[config.mk]
export PLATFORM = asap7
export DESIGN_NAME = debounce_edge_detect
export DESIGN_NICKNAME = d
export VERILOG_FILES = /design/src/rtl/debounce_pkg.sv /design/src/rtl/sync_2ff.sv /design/src/rtl/debounce_edge_detect.sv
export SDC_FILE = /design/constraint.sdc
export NUM_CORES = 1
export LEC_CHECK = 0
export BUFFER_PORTS_ARGS = -buffer_cell BUFx4_ASAP7_75t_R
export CAP_MARGIN = 10
export CELL_PAD_IN_SITES_DETAIL_PLACEMENT = 1
export CELL_PAD_IN_SITES_GLOBAL_PLACEMENT = 1
export CORE_AREA = 2.5 2.5 6.6 6.8
export CORNER = TC
export DETAILED_ROUTE_END_ITERATION = 7
export DIE_AREA = 0 0 9.1 9.3
export GPL_TIMING_DRIVEN = 1
export PLACE_DENSITY = 0.8
export SLEW_MARGIN = 20
export SYNTH_ARGS = -nofsm -noshare
export SYNTH_HDL_FRONTEND = slang
export SYNTH_SLANG_ARGS = --single-unit
export TNS_END_PERCENT = 1
[constraint.sdc]
# times in ps, capacitances in fF
create_clock -name clk -period 230 [get_ports clk]
set_clock_uncertainty 15 [all_clocks]
set_input_delay 23 -clock clk [delete_from_list [all_inputs] [get_ports clk]]
set_output_delay 23 -clock clk [all_outputs]
set_load 5 [all_outputs]
[src/rtl/debounce_pkg.sv]
// debounce_pkg: shared state encoding, parameter limit and counter sizing for debounce_edge_detect
package debounce_pkg;
  typedef enum logic [1:0] {
    IDLE_LOW  = 2'd0,
    WAIT_HIGH = 2'd1,
    IDLE_HIGH = 2'd2,
    WAIT_LOW  = 2'd3
  } state_t;
  localparam int STABLE_CNT_MAX = 1023;
  function automatic int cnt_width(input int stable_cnt);
    return $clog2(stable_cnt + 1);
  endfunction
endpackage

[src/rtl/sync_2ff.sv]
// sync_2ff: two-flop synchroniser for a single asynchronous level, async active-low reset to 0
module sync_2ff (
  input  logic clk,
  input  logic reset_n,
  input  logic d_in,
  output logic d_out
);
  logic s1;
  always_ff @(posedge clk or negedge reset_n)
    if (!reset_n) {d_out, s1} <= 2'b00;
    else {d_out, s1} <= {s1, d_in};
endmodule

[src/rtl/debounce_edge_detect.sv]
// debounce_edge_detect: synchronise, debounce and edge-detect a raw level; DEBOUNCE_FALL_PULSE_EN enables fall_pulse
module debounce_edge_detect
  import debounce_pkg::*;
#(
  parameter int STABLE_CNT = 4
) (
  input  logic clk,
  input  logic reset_n,
  input  logic d_in,
  output logic d_out,
  output logic rise_pulse,
  output logic fall_pulse
);
  localparam int CW = cnt_width(STABLE_CNT);
  localparam logic [CW-1:0] LAST = CW'(STABLE_CNT - 1);
  logic s2;
  state_t state, state_nx;
  logic [CW-1:0] cnt, cnt_nx;
  logic d_out_nx, rise_nx;
  sync_2ff u_sync (.clk(clk), .reset_n(reset_n), .d_in(d_in), .d_out(s2));
  always_ff @(posedge clk or negedge reset_n)
    if (!reset_n) begin
      state      <= IDLE_LOW;
      cnt        <= '0;
      d_out      <= 1'b0;
      rise_pulse <= 1'b0;
    end else begin
      state      <= state_nx;
      cnt        <= cnt_nx;
      d_out      <= d_out_nx;
      rise_pulse <= rise_nx;
    end
  // compare before increment, so cnt never exceeds STABLE_CNT-1
  always_comb begin
    state_nx = state;
    cnt_nx   = cnt;
    d_out_nx = d_out;
    rise_nx  = 1'b0;
    case (state)
      IDLE_LOW:
        if (s2) begin
          state_nx = WAIT_HIGH;
          cnt_nx   = '0;
        end
      WAIT_HIGH:
        if (!s2) begin
          state_nx = IDLE_LOW;
          cnt_nx   = '0;
        end else if (cnt == LAST) begin
          state_nx = IDLE_HIGH;
          d_out_nx = 1'b1;
          rise_nx  = 1'b1;
        end else cnt_nx = cnt + 1'b1;
      IDLE_HIGH:
        if (!s2) begin
          state_nx = WAIT_LOW;
          cnt_nx   = '0;
        end
      WAIT_LOW:
        if (s2) begin
          state_nx = IDLE_HIGH;
          cnt_nx   = '0;
        end else if (cnt == LAST) begin
          state_nx = IDLE_LOW;
          d_out_nx = 1'b0;
        end else cnt_nx = cnt + 1'b1;
      default: ;
    endcase
  end
`ifdef DEBOUNCE_FALL_PULSE_EN
  logic fall_nx;
  assign fall_nx = state == WAIT_LOW && !s2 && cnt == LAST;
  always_ff @(posedge clk or negedge reset_n)
    if (!reset_n) fall_pulse <= 1'b0;
    else fall_pulse <= fall_nx;
`else
  assign fall_pulse = 1'b0;
`endif
endmodule

[asap7_excerpts/config.mk]
# Excerpt of asap7/config.mk
# The design's config.mk overrides what is set with ?=.
export DONT_USE_CELLS          = *x1p*_ASAP7* *xp*_ASAP7*
export DONT_USE_CELLS          += SDF* ICG*
export IO_PLACER_H             ?= M4
export IO_PLACER_V             ?= M5
export PLACE_DENSITY ?= 0.60
export MIN_ROUTING_LAYER       ?= M2
export MIN_CLK_ROUTING_LAYER   ?= M4
export MAX_ROUTING_LAYER       ?= M7
[asap7_excerpts/tech.lef]
# Excerpt of asap7/lef/asap7_tech_1x_201209.lef
LAYER M2
  TYPE ROUTING ;
  DIRECTION HORIZONTAL ;
  WIDTH 0.018 ;
  PITCH 0.045 0.036 ;
END M2
LAYER M3
  TYPE ROUTING ;
  DIRECTION VERTICAL ;
  PITCH 0.036 ;
  WIDTH 0.018 ;
END M3
LAYER M4
  TYPE ROUTING ;
  DIRECTION HORIZONTAL ;
  PITCH 0.048 ;
  WIDTH 0.024 ;
END M4
LAYER M5
  TYPE ROUTING ;
  DIRECTION VERTICAL ;
  PITCH 0.048 ;
  WIDTH 0.024 ;
END M5
LAYER M6
  TYPE ROUTING ;
  DIRECTION HORIZONTAL ;
  PITCH 0.064 ;
  WIDTH 0.032 ;
END M6
LAYER M7
  TYPE ROUTING ;
  DIRECTION VERTICAL ;
  PITCH 0.064 ;
  WIDTH 0.032 ;
  TYPE ROUTING ;
  DIRECTION VERTICAL ;
END M7
# Excerpt of asap7/lef/asap7sc7p5t_28_R_1x_220121a.lef
SITE asap7sc7p5t
  CLASS CORE ;
  SIZE 0.054 BY 0.270 ;
END asap7sc7p5t
[asap7_excerpts/setRC.tcl]
# Excerpt of asap7/setRC.tcl
# Resistance in kohm and capacitance in fF, per um of wire. Final timing uses extracted values instead.
set_layer_rc -layer M2 -resistance 4.62311E-02 -capacitance 1.84542E-01
set_layer_rc -layer M3 -resistance 3.63251E-02 -capacitance 1.53955E-01
set_layer_rc -layer M4 -resistance 2.03083E-02 -capacitance 1.89434E-01
set_layer_rc -layer M5 -resistance 1.93005E-02 -capacitance 1.71593E-01
set_layer_rc -layer M6 -resistance 1.18619E-02 -capacitance 1.76146E-01
set_layer_rc -layer M7 -resistance 1.25311E-02 -capacitance 1.47030E-01
set_wire_rc -signal -resistance 3.23151E-02 -capacitance 1.73323E-01
set_wire_rc -clock -resistance 5.13971E-02 -capacitance 1.44549E-01
[asap7_excerpts/cells.lib]
/* Parts of the Liberty data used for synthesis and timing (excerpt, values as in the source).
   Cells: for some kinds of gate, the type with the most total area after synthesis. It also covers
   part of the worst setup path after synthesis. Delay tables are given for some arcs of that path,
   cut to the rows and columns near its slews and loads. Of an arc's conditions, only those that set
   its delay on the path are kept. All files have the units and conditions of the first. Everything
   else is left out. */
/* asap7/lib/NLDM/asap7sc7p5t_AO_RVT_TT_nldm_211120.lib.gz */
library (asap7sc7p5t_AO_RVT_TT_nldm_211120) {
  delay_model : table_lookup;
  capacitive_load_unit (1,ff);
  leakage_power_unit : "1pW";
  time_unit : "1ps";
  voltage_unit : "1V";
  nom_temperature : 25;
  nom_voltage : 0.7;
  operating_conditions (PVT_0P7V_25C) {
    process : 1;
    temperature : 25;
    voltage : 0.7;
  }
  cell (AO21x1_ASAP7_75t_R) {
    area : 0.08748;
    leakage_power () {
      value : 121.333;
    }
    pin (Y) {
      direction : output;
      function : "(A1 * A2) + (B)";
    }
    pin (A1) {
      direction : input;
      capacitance : 0.556025;
      rise_capacitance : 0.556025;
      fall_capacitance : 0.547479;
    }
    pin (A2) {
      direction : input;
      capacitance : 0.57002;
      rise_capacitance : 0.57002;
      fall_capacitance : 0.56961;
    }
    pin (B) {
      direction : input;
      capacitance : 0.570737;
      rise_capacitance : 0.56451;
      fall_capacitance : 0.570737;
    }
  }
}
/* asap7/lib/NLDM/asap7sc7p5t_INVBUF_RVT_TT_nldm_220122.lib.gz */
library (asap7sc7p5t_INVBUF_RVT_TT_nldm_211120) {
  cell (INVx1_ASAP7_75t_R) {
    area : 0.04374;
    leakage_power () {
      value : 51.1588;
    }
    pin (Y) {
      direction : output;
      function : "!A";
    }
    pin (A) {
      direction : input;
      capacitance : 0.619928;
      rise_capacitance : 0.619928;
      fall_capacitance : 0.619647;
    }
  }
}
/* asap7/lib/NLDM/asap7sc7p5t_OA_RVT_TT_nldm_211120.lib.gz */
library (asap7sc7p5t_OA_RVT_TT_nldm_211120) {
  lu_table_template (delay_template_7x7_x1) {
    variable_1 : input_net_transition;
    variable_2 : total_output_net_capacitance;
  }
  cell (OA211x2_ASAP7_75t_R) {
    area : 0.11664;
    pin (Y) {
      direction : output;
      function : "(A1 * B * C) + (A2 * B * C)";
      timing () {
        related_pin : "C";
        timing_sense : positive_unate;
        timing_type : combinational;
        when : "(A1 * A2 * B)";
        cell_fall (delay_template_7x7_x1) {
          index_1 ("10, 20, 40");
          index_2 ("1.44, 2.88, 5.76");
          values ( \
            "38.6479, 42.7264, 49.1665", \
            "42.104, 46.1781, 52.5883", \
            "49.774, 53.8421, 60.2916" \
          );
        }
      }
    }
    pin (A1) {
      direction : input;
      capacitance : 0.488092;
      rise_capacitance : 0.483123;
      fall_capacitance : 0.488092;
    }
    pin (A2) {
      direction : input;
      capacitance : 0.516908;
      rise_capacitance : 0.516651;
      fall_capacitance : 0.516908;
    }
    pin (B) {
      direction : input;
      capacitance : 0.393812;
      rise_capacitance : 0.393812;
      fall_capacitance : 0.387549;
    }
    pin (C) {
      direction : input;
      capacitance : 0.404454;
      rise_capacitance : 0.404454;
      fall_capacitance : 0.395856;
    }
  }
}
/* asap7/lib/NLDM/asap7sc7p5t_SEQ_RVT_TT_nldm_220123.lib */
library (asap7sc7p5t_SEQ_RVT_TT_nldm_220123) {
  lu_table_template (delay_template_7x7) {
    variable_1 : input_net_transition;
    variable_2 : total_output_net_capacitance;
  }
  cell (DFFASRHQNx1_ASAP7_75t_R) {
    area : 0.37908;
    leakage_power () {
      value : 288.555;
    }
    pin (QN) {
      direction : output;
      function : "IQN";
      timing () {
        related_pin : "CLK";
        timing_sense : non_unate;
        timing_type : rising_edge;
        cell_fall (delay_template_7x7) {
          index_1 ("5, 10");
          index_2 ("1.44, 2.88, 5.76");
          values ( \
            "58.133, 67.2161, 80.6453", \
            "59.8579, 68.9454, 82.3745" \
          );
        }
      }
    }
    pin (CLK) {
      direction : input;
      capacitance : 0.462899;
      rise_capacitance : 0.462899;
      fall_capacitance : 0.461096;
    }
    pin (D) {
      direction : input;
      capacitance : 0.561679;
      rise_capacitance : 0.561679;
      fall_capacitance : 0.558755;
    }
    pin (RESETN) {
      direction : input;
      capacitance : 0.73979;
      rise_capacitance : 0.73979;
      fall_capacitance : 0.737324;
    }
    pin (SETN) {
      direction : input;
      capacitance : 1.07945;
      rise_capacitance : 1.07724;
      fall_capacitance : 1.07945;
    }
    ff (IQN,IQNN) {
      clear : "!SETN";
      clocked_on : "CLK";
      next_state : "!D";
      preset : "!RESETN";
    }
  }
}
/* asap7/lib/NLDM/asap7sc7p5t_SIMPLE_RVT_TT_nldm_211120.lib.gz */
library (asap7sc7p5t_SIMPLE_RVT_TT_nldm_211120) {
  lu_table_template (delay_template_7x7_x1) {
    variable_1 : input_net_transition;
    variable_2 : total_output_net_capacitance;
  }
  cell (AND4x1_ASAP7_75t_R) {
    area : 0.10206;
    leakage_power () {
      value : 92.1278;
    }
    pin (Y) {
      direction : output;
      function : "(A * B * C * D)";
    }
    pin (A) {
      direction : input;
      capacitance : 0.59462;
      rise_capacitance : 0.593463;
      fall_capacitance : 0.59462;
    }
    pin (B) {
      direction : input;
      capacitance : 0.552521;
      rise_capacitance : 0.552521;
      fall_capacitance : 0.541169;
    }
    pin (C) {
      direction : input;
      capacitance : 0.549304;
      rise_capacitance : 0.549304;
      fall_capacitance : 0.53609;
    }
    pin (D) {
      direction : input;
      capacitance : 0.567779;
      rise_capacitance : 0.567779;
      fall_capacitance : 0.554802;
    }
  }
  cell (OR2x2_ASAP7_75t_R) {
    area : 0.08748;
    pin (Y) {
      direction : output;
      function : "(A) + (B)";
      timing () {
        related_pin : "B";
        timing_sense : positive_unate;
        timing_type : combinational;
        cell_fall (delay_template_7x7_x1) {
          index_1 ("20, 40, 80, 160");
          index_2 ("1.44, 2.88, 5.76");
          values ( \
            "27.3217, 30.7461, 36.4453", \
            "33.2661, 36.7419, 42.4701", \
            "41.655, 45.286, 51.1951", \
            "53.1033, 57.0376, 63.2255" \
          );
        }
      }
    }
    pin (A) {
      direction : input;
      capacitance : 0.506717;
      rise_capacitance : 0.495458;
      fall_capacitance : 0.506717;
    }
    pin (B) {
      direction : input;
      capacitance : 0.520764;
      rise_capacitance : 0.520764;
      fall_capacitance : 0.519559;
    }
  }
  cell (OR3x1_ASAP7_75t_R) {
    area : 0.08748;
    leakage_power () {
      value : 98.7865;
    }
    pin (Y) {
      direction : output;
      function : "(A) + (B) + (C)";
    }
    pin (A) {
      direction : input;
      capacitance : 0.591509;
      rise_capacitance : 0.591509;
      fall_capacitance : 0.589412;
    }
    pin (B) {
      direction : input;
      capacitance : 0.553062;
      rise_capacitance : 0.541743;
      fall_capacitance : 0.553062;
    }
    pin (C) {
      direction : input;
      capacitance : 0.553348;
      rise_capacitance : 0.540973;
      fall_capacitance : 0.553348;
    }
  }
  cell (OR5x1_ASAP7_75t_R) {
    area : 0.11664;
    pin (Y) {
      direction : output;
      function : "(A) + (B) + (C) + (D) + (E)";
      timing () {
        related_pin : "E";
        timing_sense : positive_unate;
        timing_type : combinational;
        cell_fall (delay_template_7x7_x1) {
          index_1 ("10, 20");
          index_2 ("0.72, 1.44, 2.88");
          values ( \
            "46.5301, 51.051, 58.3369", \
            "48.4148, 52.9409, 60.2208" \
          );
        }
      }
    }
    pin (A) {
      direction : input;
      capacitance : 0.516661;
      rise_capacitance : 0.516661;
      fall_capacitance : 0.515297;
    }
    pin (B) {
      direction : input;
      capacitance : 0.469667;
      rise_capacitance : 0.458156;
      fall_capacitance : 0.469667;
    }
    pin (C) {
      direction : input;
      capacitance : 0.468006;
      rise_capacitance : 0.456165;
      fall_capacitance : 0.468006;
    }
    pin (D) {
      direction : input;
      capacitance : 0.468636;
      rise_capacitance : 0.457041;
      fall_capacitance : 0.468636;
    }
    pin (E) {
      direction : input;
      capacitance : 0.505944;
      rise_capacitance : 0.493509;
      fall_capacitance : 0.505944;
    }
  }
}
# After elaboration in Yosys (flattened, before gate mapping)
# Index checks and enable logic that the tools add are counted.
# op_classes
reduce_logical	5
addsub	1
muxes	21
eq_ne	12
# op_table
cell	n
$mux W3	5
$mux W2	6
$pmux W3 S4	1
$ne A2 B2 Y1 const B	4
$pmux W2 S4	1
$mux W1	7
$reduce_and A5 Y1	1
$eq A2 B2 Y1 const B	2
$ne A2 B1 Y1 const B	2
$reduce_and A4 Y1	1
$add A3 B1 Y3 const B	1
$eq A3 B2 Y1 const B	1
$ne A3 B2 Y1 const B	1
$ne A3 B3 Y1 const B	1
$eq A2 B1 Y1 const B	1
$logic_not A2 Y1	1
$pmux W1 S2	1
$reduce_and A2 Y1	1
$reduce_bool A2 Y1	1
# totals
ff_bits	9
word_cells	45
out_inout_bits	3
inputBits	3

# Longest topological paths before layout
# depth
ltp_word	4
depth_mapped	4
ltp_nobuf	3

# By module
# Synthesis repeated with hierarchy kept, for this count alone.
# unflattened
cells_unflattened	46
area_unflattened_um2	6.342
# by_module_without_submodules
module	area_each_um2	seq_area_each_um2	instances	cells_each
debounce_edge_detect	5.395	2.654	1	41
sync_2ff	0.948	0.758	1	5

# Worst setup path before layout
# Ideal clock, no wire load.
# synth_timing
path_type	register -> register
start	register cnt[0]
end	register d_out
stages_incl_launch_ff	4
required_ps	206.5
setup_slack_ps	24.5
n_path_buf	0
period_less_slack_ps	205.5
t_arrival_ps	181.9
setup_time_ps	8.5
path_cell_list	DFFASRHQNx1 OR2x2 OR5x1 OA211x2
# synth_via
elab_chain_len	3
elab_cells_between_ends	4
classes_between	eq/ne: 3; reduce/logical: 1
# synth_lines
element	line	text
start, declared	debounce_edge_detect.sv:18	logic [CW-1:0] cnt, cnt_nx;
start signal, assigned	debounce_edge_detect.sv:29	cnt <= cnt_nx;
$eq A3 B2 Y1 *	debounce_edge_detect.sv:49, debounce_edge_detect.sv:63	
$ne A2 B2 Y1 (no line)	n/a	
$reduce_and A5 Y1 (no line) *	n/a	
end signal, assigned	debounce_edge_detect.sv:30	d_out <= d_out_nx;
end, declared	debounce_edge_detect.sv:10	output logic d_out,
# Mark *: on every way between the ends. The rest lies on a longest branch, timed or not.
# A chain may end at the register's enable or synchronous reset.

# Worst setup path in the final report
# Ends and elaborated chain as after synthesis.

# The excerpt's cells in the synthesized netlist
# synth_cells_by_type
cell_type	n	total_area_um2
DFFASRHQNx1	9	3.412
INVx1	9	0.394
AO21x1	3	0.262
OR3x1	3	0.262
AND4x1	2	0.204
OA211x2	1	0.117
OR5x1	1	0.117
OR2x2	1	0.087
types not in the excerpt (10)	16	1.429
all cells	45	6.284

# Worst setup path after synthesis, arc by arc
# Ideal clock, no wire load.
# synth_launch
path_type	register -> register
launch_clk_at_ps	0.0
# synth_path_arcs
cell_type	arc	edges	in_slew_ps	output_load_fF	arc_delay_ps	t_out_ps
DFFASRHQNx1	CLK -> QN	rise -> fall	0.0	3.28	67.3	67.3
OR2x2	B -> Y	fall -> fall	40.7	1.06	32.5	99.8
OR5x1	E -> Y	fall -> fall	10.8	0.40	44.7	144.5
OA211x2	C -> Y	fall -> fall	13.8	0.56	37.5	181.9
# synth_path_end
t_arrival_ps	181.9
required_ps	206.5
setup_slack_ps	24.5

==> flow_summary.json <==
{
  "outcome": "complete, no violations",
  "detailedRoute.firstIterationViolations": 11,
  "grt_pass1_vias": 468,
  "wire_length_of_the_first_global_routing_pass_um": 208,
  "finalMaxSlewViolations": 0,
  "critical_path_required_ps": 249,
  "finalHoldViolations": 0,
  "deepest_level_of_the_cts_h_tree": 1,
  "max_cap_viol_count": 0,
  "final_cell_area_sq_um": 8.62,
  "detail_route_antenna_nets": 0,
  "critPathMaxStageDelay_ps": 75,
  "setup-tns-final_ps": 0,
  "clock_path_buffers": 2,
  "critPathTopFamily": "simple AND/OR/NAND/NOR gates",
  "seq_area_sq_um": 3.41,
  "max-vdd-ir-drop_mv": 2.88,
  "leakage_power_figure_nw": 5.43,
  "timing.critical_path.to_type": "register",
  "power.combinational.fraction_pct": 39.3,
  "drt_drc_violations_left": 0,
  "finish.net_count": 70,
  "cp_cell_sequence": "OR2x2 -> OR5x1 -> OA211x2",
  "initial_standard_cell_utilization_of_the_core_pct": 38.3,
  "drtPass1Iterations": 2,
  "yosysWarningCount": 1,
  "die_width_um": 9.10,
  "post_cts_setup_buffer_count": 0,
  "clock_insertion_delay_at_the_later_pin_of_the_skew_report_ps": 39,
  "layout_worst_path_cycle_share_pct": 92.1,
  "startpoint_type": "register",
  "seq_area_frac_synth_pct": 54.3,
  "total_power_mw": 0.161,
  "drt-total-wl_um": 132,
  "period_needed_ps": 212,
  "setup_repair_after_global_routing_missed_its_margin": "no",
  "maxSlewHeadroom_pct": 85.2,
  "placementRows": 15,
  "routed_wire_length_per_instance_um": 1.38,
  "netlist_instances": 45,
  "area_delta_synth_final_pct": 37.1,
  "port-buffer-count": 4,
  "syn_area_sq_um": 6.28,
  "worst_ep_arrival_time_ps": 230,
  "critPathMaxFanout": 5,
  "fill_cells": 124,
  "clockPowerShare_pct": 21.1,
  "tightestPinTransition_ps": 47.3,
  "dp_hpwl_um": 103,
  "critPathSlowestCell": "DFFASRHQNx1_ASAP7_75t_R",
  "post_synth_num_cell_types": 18,
  "synth-seq-cells": 9,
  "number_of_antenna_repair_diodes": 0,
  "grt_remaining_overflow": 0,
  "power.share.sequential_pct": 39.7,
  "floorplan.core_area_sq_um": 16.4,
  "critical_path_buffer_and_inverter_count": 0,
  "power.density_mw_per_mm2": 18700,
  "die_h_um": 9.30,
  "power.internal_mw": 0.0993,
  "multi_input_comb_area_sq_um": 2.25,
  "design.die.area_sq_um": 84.6,
  "finish.utilization_pct": 52.5,
  "cts.reportedPaths.clkPinSlew_ps": 18,
  "grt_max_degree": 10,
  "tritoncts": "built",
  "layoutNonFillerInstCount": 96,
  "placed_area_sq_um": 8.03,
  "synth.avg_cell_area_sq_um": 0.140,
  "worst-setup-path-type": "reg2reg",
  "vias_per_cell": 4.54,
  "clk_root_buffer_cell": "BUFx2_ASAP7_75t_R",
  "worstHoldPathType": "in2async",
  "cts_inserted_buffers": 3,
  "grtUsageTotal_pct": 2.15,
  "numPlacedInstances": 88,
  "floorplan.io_pins": 6,
  "fmaxAchievable_mhz": 4720,
  "routability_congestion": 0.466,
  "switchingPower_mw": 0.0618,
  "cts_num_sinks": 9,
  "setup-violations-final": 0,
  "drive_gt1_share_pct": 31.8,
  "detailroute.via_count": 436,
  "switching_share_pct": 38.3
}
[metal layers]
layer  track usage (%)  wire [um]  up-vias
M3                4.11         72       13
M5                1.77         11        0
M1                   -          -      173
M7                   0          0        -
M2                3.61         41      237
M4                1.09          7       13
M6                   0          0        0
[logic make-up after synthesis]
family	after synthesis	synth area share, %
xor gates and xnor gates	1	2.55
other	2	1.39
AOI/OAI and AO/OA	7	11.4
DFF	9	54.3
buffers and inverters	11	8.58
and+or+nand+nor	15	21.8
[placed cells by master, fill, tap and decap left out, drive strengths merged]
cell type,count
TIEHI,9
OR3,3
BUF,15
INV,9
AND4,2
AO21,3
OR5,1
AND3,2
AND2,2
AOI21,2
XNOR2,1
DFFASRHQN,9
TIELO,1
NAND2,2
NOR2,2
OR2,1
OA21,1
OA211,1
[state kept, by name, summed over array words and instances (netlist names)]
name,flops
u_sync.d_out,1
rise_pulse,1
cnt,3
state,2
d_out,1
u_sync.s1,1
[cells in the mapped netlist]
master | count | area, sq um
DFFASRHQNx1_ASAP7_75t_R | 9 | 3.41
OR5x1_ASAP7_75t_R | 1 | 0.117
AND4x1_ASAP7_75t_R | 2 | 0.204
BUFx2_ASAP7_75t_R | 2 | 0.146
TIEHIx1_ASAP7_75t_R | 1 | 0.0437
AND3x1_ASAP7_75t_R | 2 | 0.175
XNOR2x2_ASAP7_75t_R | 1 | 0.160
OR3x1_ASAP7_75t_R | 3 | 0.262
AND2x2_ASAP7_75t_R | 2 | 0.175
TIELOx1_ASAP7_75t_R | 1 | 0.0437
INVx1_ASAP7_75t_R | 9 | 0.394
NOR2x1_ASAP7_75t_R | 2 | 0.175
OA21x2_ASAP7_75t_R | 1 | 0.102
OA211x2_ASAP7_75t_R | 1 | 0.117
NAND2x1_ASAP7_75t_R | 2 | 0.175
AOI21x1_ASAP7_75t_R | 2 | 0.233
OR2x2_ASAP7_75t_R | 1 | 0.0875
AO21x1_ASAP7_75t_R | 3 | 0.262
[worst min-delay path: cells and delay by family]
family | cells | cell delay (ps)
buf+inv | 3 | 64
[cell type report]
class / count / share of cell area (%)
clock buffers: 4 / 3.38
flip-flops and latches: 9 / 39.6
inverters: 9 / 4.57
tie cells: 10 / 5.08
repair buffers: 11 / 11.2
multi-input cells: 23 / 26.1
well taps: 30 / 10.2
[power by group through the flow]
| stage | Sequential (mW) | Combinational (mW) | Clock [mW] |
|---|---|---|---|
| floorplan | 0.0621 | 0.0535 | 0 |
| global placement | 0.0644 | 0.0601 | 0 |
| detailed placement | 0.0650 | 0.0617 | 0 |
| CTS | 0.0640 | 0.0631 | 0.0345 |
| global route | 0.0648 | 0.0658 | 0.0362 |
| finish | 0.0639 | 0.0632 | 0.0340 |
[worst paths after layout]
kind                                           from                      to  slack [ps]  cells after the start
worst max-delay path             cnt[0]$_DFFE_PN0P_       d_out$_DFFE_PN0P_          18                      3
worst min-delay path                        reset_n       d_out$_DFFE_PN0P_           1                      3
worst max register to register   cnt[0]$_DFFE_PN0P_       d_out$_DFFE_PN0P_          18                      3
worst min register to register  u_sync.s1$_DFF_PN0_  u_sync.d_out$_DFF_PN0_          33                      1
max in group asynchronous                   reset_n    state[1]$_DFFE_PN0P_         183                      3
min in group clk                               d_in     u_sync.s1$_DFF_PN0_          12                      3
[through the flow]
step | setup slack [ps] | hold WS, ps
3_3_place_gp | 22.8 | 10.4
2_1_floorplan | 24.5 | -13.2
6_report | 18.1 | 1.44
3_5_place_dp | 20.9 | 10.9
4_1_cts | 17.6 | 1.59
5_1_grt | 13.8 | 1.21
[timing repair]
item	4_1_cts	5_1_grt
gates resized for setup	0	0
hold buffers	4	0
hold endpoints to repair	10	0
Note: power is estimated with default switching activity, not from simulation.
